File: src/rtl/lcd_hd44780_responder.sv
// lcd_hd44780_responder: HD44780-style 8-bit bus responder with DDRAM, AC, busy timing and error flags; optional init-sequence checker under INIT_CHECK_EN
module lcd_hd44780_responder #(
    parameter int BUSY_SHORT = 1850,
    parameter int BUSY_LONG  = 76000
) (
    input  logic       clk,
    input  logic       rst,
    input  logic       lcd_rs,
    input  logic       lcd_rw,
    input  logic       lcd_en,
    input  logic [7:0] lcd_data_in,
    output logic [7:0] lcd_data_out,
    output logic       lcd_data_oe,
    output logic       busy,
    output logic [6:0] ac,
    output logic       disp_on,
    output logic       cursor_on,
    output logic       blink_on,
    output logic       two_line,
    output logic       id_inc,
    output logic       entry_shift,
    input  logic [6:0] view_addr,
    output logic [7:0] view_char,
    output logic       busy_viol,
    output logic       cmd_err
);
    localparam int CW = $clog2(BUSY_LONG + 1);
    localparam logic [CW-1:0] SHORT_C = CW'(BUSY_SHORT);
    localparam logic [CW-1:0] LONG_C  = CW'(BUSY_LONG);
    localparam logic [CW-1:0] ONE_C   = CW'(1);

    logic [1:0]    en_q, rs_q, rw_q;
    logic [7:0]    d_q1, d;
    logic          en_d;
    logic          en_s, rs_s, rw_s, rise, fall, wr, rd, ready, fs_init;
    logic [7:0]    mem [80];
    logic [CW-1:0] cnt;
    logic          sweep;
    logic [6:0]    sweep_idx, ac_idx, view_idx;
    logic          ac_ok, view_ok;

    function automatic logic [6:0] idx_of(input logic [6:0] a, input logic tl);
        return (tl && a[6]) ? a - 7'd24 : a;
    endfunction

    function automatic logic addr_ok(input logic [6:0] a, input logic tl);
        return tl ? (a <= 7'h27 || (a >= 7'h40 && a <= 7'h67)) : (a <= 7'h4f);
    endfunction

    function automatic logic [6:0] step(input logic [6:0] a, input logic tl, input logic inc);
        if (tl)
            return inc ? (a == 7'h27 ? 7'h40 : a == 7'h67 ? 7'h00 : a + 7'd1)
                       : (a == 7'h00 ? 7'h67 : a == 7'h40 ? 7'h27 : a - 7'd1);
        return inc ? (a == 7'h4f ? 7'h00 : a + 7'd1) : (a == 7'h00 ? 7'h4f : a - 7'd1);
    endfunction

    assign en_s        = en_q[1];
    assign rs_s        = rs_q[1];
    assign rw_s        = rw_q[1];
    assign rise        = en_s & ~en_d;
    assign fall        = ~en_s & en_d;
    assign wr          = fall & ~rw_s;
    assign rd          = fall & rw_s;
    assign busy        = cnt != '0;
    assign lcd_data_oe = en_s & rw_s;
    assign fs_init     = !rs_s && d[7:4] == 4'b0011;
    assign ac_idx      = idx_of(ac, two_line);
    assign ac_ok       = ac_idx < 7'd80;
    assign view_idx    = idx_of(view_addr, two_line);
    assign view_ok     = view_idx < 7'd80;

`ifdef INIT_CHECK_EN
    typedef enum logic [1:0] {WAIT_FS1, WAIT_FS2, WAIT_FS3, READY} init_t;
    init_t st, st_n;

    // init state register
    always_ff @(posedge clk) begin
        st <= rst ? WAIT_FS1 : st_n;
    end

    // advance one step per accepted 0b0011xxxx instruction write
    always_comb begin
        st_n = st;
        if (wr && !busy && fs_init)
            st_n = st == WAIT_FS1 ? WAIT_FS2 : st == WAIT_FS2 ? WAIT_FS3 : READY;
    end

    assign ready = st == READY;
`else
    assign ready = 1'b1;
`endif

    // two-flop synchronizers for the asynchronous bus, plus EN history for edge detect
    always_ff @(posedge clk) begin
        if (rst) begin
            en_q <= '0;
            rs_q <= '0;
            rw_q <= '0;
            d_q1 <= '0;
            d    <= '0;
            en_d <= 1'b0;
        end else begin
            en_q <= {en_q[0], lcd_en};
            rs_q <= {rs_q[0], lcd_rs};
            rw_q <= {rw_q[0], lcd_rw};
            d_q1 <= lcd_data_in;
            d    <= d_q1;
            en_d <= en_s;
        end
    end

    // command/data execution, busy timer, clear sweep and sticky error flags
    always_ff @(posedge clk) begin
        if (rst) begin
            ac          <= '0;
            id_inc      <= 1'b1;
            entry_shift <= 1'b0;
            disp_on     <= 1'b0;
            cursor_on   <= 1'b0;
            blink_on    <= 1'b0;
            two_line    <= 1'b0;
            cnt         <= '0;
            busy_viol   <= 1'b0;
            cmd_err     <= 1'b0;
            sweep       <= 1'b0;
            sweep_idx   <= '0;
            for (int i = 0; i < 80; i++) mem[i] <= 8'h20;
        end else begin
            if (busy) cnt <= cnt - ONE_C;
            if (sweep) begin
                mem[sweep_idx] <= 8'h20;
                sweep_idx      <= sweep_idx + 7'd1;
                if (sweep_idx == 7'd79) sweep <= 1'b0;
            end
            if (rd && rs_s) ac <= step(ac, two_line, id_inc);
            if (wr && busy) begin
                busy_viol <= 1'b1;
            end else if (wr && !ready && !fs_init) begin
                cmd_err <= 1'b1;
            end else if (wr) begin
                cnt <= SHORT_C;
                if (rs_s) begin
                    if (ac_ok) mem[ac_idx] <= d;
                    ac <= step(ac, two_line, id_inc);
                end else if (d[7]) begin
                    if (addr_ok(d[6:0], two_line)) ac <= d[6:0];
                    else cmd_err <= 1'b1;
                end else if (d[6]) begin
                    cmd_err <= 1'b1;
                end else if (d[5]) begin
                    if (d[4]) two_line <= d[3];
                    else cmd_err <= 1'b1;
                end else if (d[4]) begin
                    if (!d[3]) ac <= step(ac, two_line, d[2]);
                end else if (d[3]) begin
                    {disp_on, cursor_on, blink_on} <= d[2:0];
                end else if (d[2]) begin
                    {id_inc, entry_shift} <= d[1:0];
                end else if (d[1]) begin
                    ac  <= '0;
                    cnt <= LONG_C;
                end else if (d[0]) begin
                    ac        <= '0;
                    id_inc    <= 1'b1;
                    cnt       <= LONG_C;
                    sweep     <= 1'b1;
                    sweep_idx <= '0;
                end else begin
                    cmd_err <= 1'b1;
                end
            end
        end
    end

    // read data captured when EN rises and held through the rest of the cycle
    always_ff @(posedge clk) begin
        if (rst) lcd_data_out <= '0;
        else if (rise) lcd_data_out <= rs_s ? (ac_ok ? mem[ac_idx] : 8'h20) : {busy, ac};
    end

    // registered inspection port
    always_ff @(posedge clk) begin
        if (rst) view_char <= 8'h20;
        else view_char <= view_ok ? mem[view_idx] : 8'h20;
    end
endmodule

File: config.mk
export PLATFORM = asap7
export DESIGN_NAME = lcd_hd44780_responder
export DESIGN_NICKNAME = d
export VERILOG_FILES = /design/src/rtl/lcd_hd44780_responder.sv
export SDC_FILE = /design/constraint.sdc
export NUM_CORES = 2
export LEC_CHECK = 0
export BUFFER_PORTS_ARGS = -buffer_cell BUFx2_ASAP7_75t_R
export CORE_MARGIN = 1.2
export CORE_UTILIZATION = 32
export CORNER = WC
export DETAILED_ROUTE_END_ITERATION = 10
export GPL_ROUTABILITY_DRIVEN = 0
export SLEW_MARGIN = 20
export SYNTH_ARGS = -nofsm -noshare
export SYNTH_HDL_FRONTEND = slang
export SYNTH_SLANG_ARGS = --single-unit
export TNS_END_PERCENT = 20
File: constraint.sdc
# times in ps, capacitances in fF
create_clock -name clk -period 1115 [get_ports clk]
set_clock_uncertainty 15 [all_clocks]
set_input_delay 111.5 -clock clk [delete_from_list [all_inputs] [get_ports clk]]
set_output_delay 111.5 -clock clk [all_outputs]
set_load 3 [all_outputs]
==> run metrics <==
Seq pwr share ~43%; Detailed Route Iter0 Violations 1500; crit-path cells BUFx5 > BUFx5 > AND2x2 > AO21x1 > AO221x1 > OR4x1 > AO32x1 > AO22x1 > AOI211x1; clock slew at reported path FFs roughly 21 ps; Post-Place Cell Area 613 um^2; drt total wl 21300 um; num rows roughly 160; chip width 46.5 um; H-tree Lvls 2; largest net degree at the start of global routing between 80 and 90; crit path DAT 934 ps; crit path max fanout 54; switching power between 0.3 and 0.4 mW; CTS Buf Count 44; synthesized area between 600 and 700 um^2; Bufs and invs on worst path 2; Leak Pwr about 8500 nW; Unique masters post-synth between 40 and 50; Syn Area/Cell 0.127 um^2; # IOs 53; Worst Hold Class in -> reg; Clk pwr share approximately 42%; Worst-Margin Slew around 270 ps; Layout Cells excl Fill 5092; endpoints failing setup 0; synth warn 1; Critical-path top delay cell DFFHQNx3; top_reg_cell synth DFFHQNx1; kind of critical path reg -> reg; CP delay by family, top buffers and inverters; Req. time, crit path ~1200 ps; Clock Latency Late Sink 126 ps; post-synth net total around 5000; fillcell total approximately 8500; fin area around 640 um^2; post-placement cell count roughly 5000; crit path launch type flop; vias in the first global route approximately 41000; crit-path max cell delay roughly 190 ps; # clock sinks slightly above 700; CTS tree built; Final period util 75.9%; Root Buffer BUFx16f; fin nets about 4700; core region area around 1900 um^2; Syn-to-layout area delta 2.65%; Yosys top cell area share around 34%; DIE AREA approximately 2200 um^2; synth top area cells DFFHQNx1, OAI22x1, OA211x2; cell mode on critical path BUFx5; TNS Setup 0 ps; count leader, synth DFFHQNx1; Switching Fraction 24.6%; outcome complete, no violations; Synth Register Bits 719; cell accounting for the most synthesized area DFFHQNx1; Tot GR Track Use approximately 11%; hpwl dp between 10000 and 15000 um; slew margin rel. between 10% and 20%; final hold vios 0; Initial Utilization approximately 32%; max cap viols 0; vias around 50000; Routed WL per cell 4.19 um; share of post-route cells with drive strength above 1 a little over a quarter; Internal about 1.1 mW; WHS approximately 25 ps; GR Overflow Total 0; drt via density a little under 10; IO buf count 52; Seq/Total Area, Yosys around 34%; Max VDD drop 1.23 mV; power density cells 2240 nW/um^2; Gate power share roughly 14%; DRC violations left 0; Slew Viols, Final 0; Mapped Cells just under 5000; top cells by count, synth DFFHQNx1, OA211x2, NAND2x1, INVx1, BUFx2; Ant. Diodes 0; Max clock buf depth 3; Post-DRT Antenna Nets 0; Die Y between 40 and 50 um; hold_buf cts 11; CTS resizes 0; Worst setup EP type flop; async set-or-reset flop fraction in the synthesized netlist 0%; Post CTS Setup Buffer Count 0; drt first pass iters 6; max frequency about 1200 MHz; Tmin final between 800 and 900 ps; unrepaired setup endpoints after global routing no; first-pass GRT wire length 29200 um
[path summary, 6_finish.rpt]
kind	to	start	slack (ps)	cells after the start
max	lcd_data_out[7]$_SDFFE_PP0P_	ac[1]$_SDFF_PP0_	269	9
min	d[6]$_SDFF_PP0_	rst	25	2
max reg2reg	lcd_data_out[7]$_SDFFE_PP0P_	ac[1]$_SDFF_PP0_	269	9
min reg2reg	d[4]$_SDFF_PP0_	d_q1[4]$_SDFF_PP0_	54	1
[registers in the layout (all words and copies together), names as in the netlist, 7 cells and up]
name / cells
mem: 640
cnt: 17
d: 8
d_q1: 8
lcd_data_out: 8
view_char: 8
ac: 7
sweep_idx: 7
[metrics by stage]
step / total power, mW / util [%] / worst slack [ps]
after CTS: 1.43 / 33.1 / 281
after detailed placement: 0.838 / 31.8 / 283
after global placement: 0.837 / 31.7 / 281
after floorplan: 0.806 / - / 545
after global routing: 1.45 / 33.2 / 273
final: 1.43 / 33.2 / 269
[metal layers]
| metal | wire length (um) | share of wire [%] | track usage [%] | vias to the layer above |
|---|---|---|---|---|
| M1 | - | - | - | 17128 |
| M2 | 7580 | 35 | 26.5 | 28200 |
| M3 | 9740 | 46 | 21.5 | 4734 |
| M4 | 3470 | 16 | 5.24 | 366 |
| M5 | 534 | 2.5 | 1.86 | 16 |
| M6 | 21 | 0.098 | 0.0653 | 6 |
| M7 | 15 | 0.070 | 0.0714 | - |
[layout make-up]
cell class	count	area, um^2	area share (%)
repair buffers	169	15.4	2.41
multi-input cells	3265	357	55.8
flip-flops and latches	719	210	32.8
clock inverters	8	1.17	0.182
inverters	455	20.2	3.16
well taps	406	11.8	1.85
clock buffers	70	23.9	3.74
[power by group through the flow]
stage | Sequential [mW] | Combinational (mW) | Clock [mW]
after floorplan | 0.636 | 0.170 | 0
after global placement | 0.642 | 0.196 | 0
after detailed placement | 0.642 | 0.196 | 0
after CTS | 0.622 | 0.197 | 0.606
after global routing | 0.621 | 0.207 | 0.624
final | 0.621 | 0.202 | 0.607
[placed cells by master (no fill, tap or decap), types with 36 or more instances in the layout]
master / count
DFFHQNx1: 708
OA211x2: 479
NAND2x1: 468
INVx1: 445
OR3x1: 396
OAI22x1: 389
AO21x1: 287
OAI21x1: 210
AND2x2: 194
AND3x1: 138
OA21x2: 123
BUFx2: 115
AO221x1: 98
NOR2x1: 73
OA22x2: 58
NAND2x2: 52
AOI21x1: 46
BUFx24: 44
AND4x1: 36
[kinds of logic after synthesis]
logic type / after synthesis / synth area share (%)
AO/OA/AOI/OAI: 1799 / 35.3
XOR/XNOR: 31 / 0.798
buffers and inverters: 930 / 9.05
flip-flops: 719 / 33.7
AND/OR/NAND/NOR: 1435 / 21.2
No activity file was read; power rests on OpenSTA's default activity.
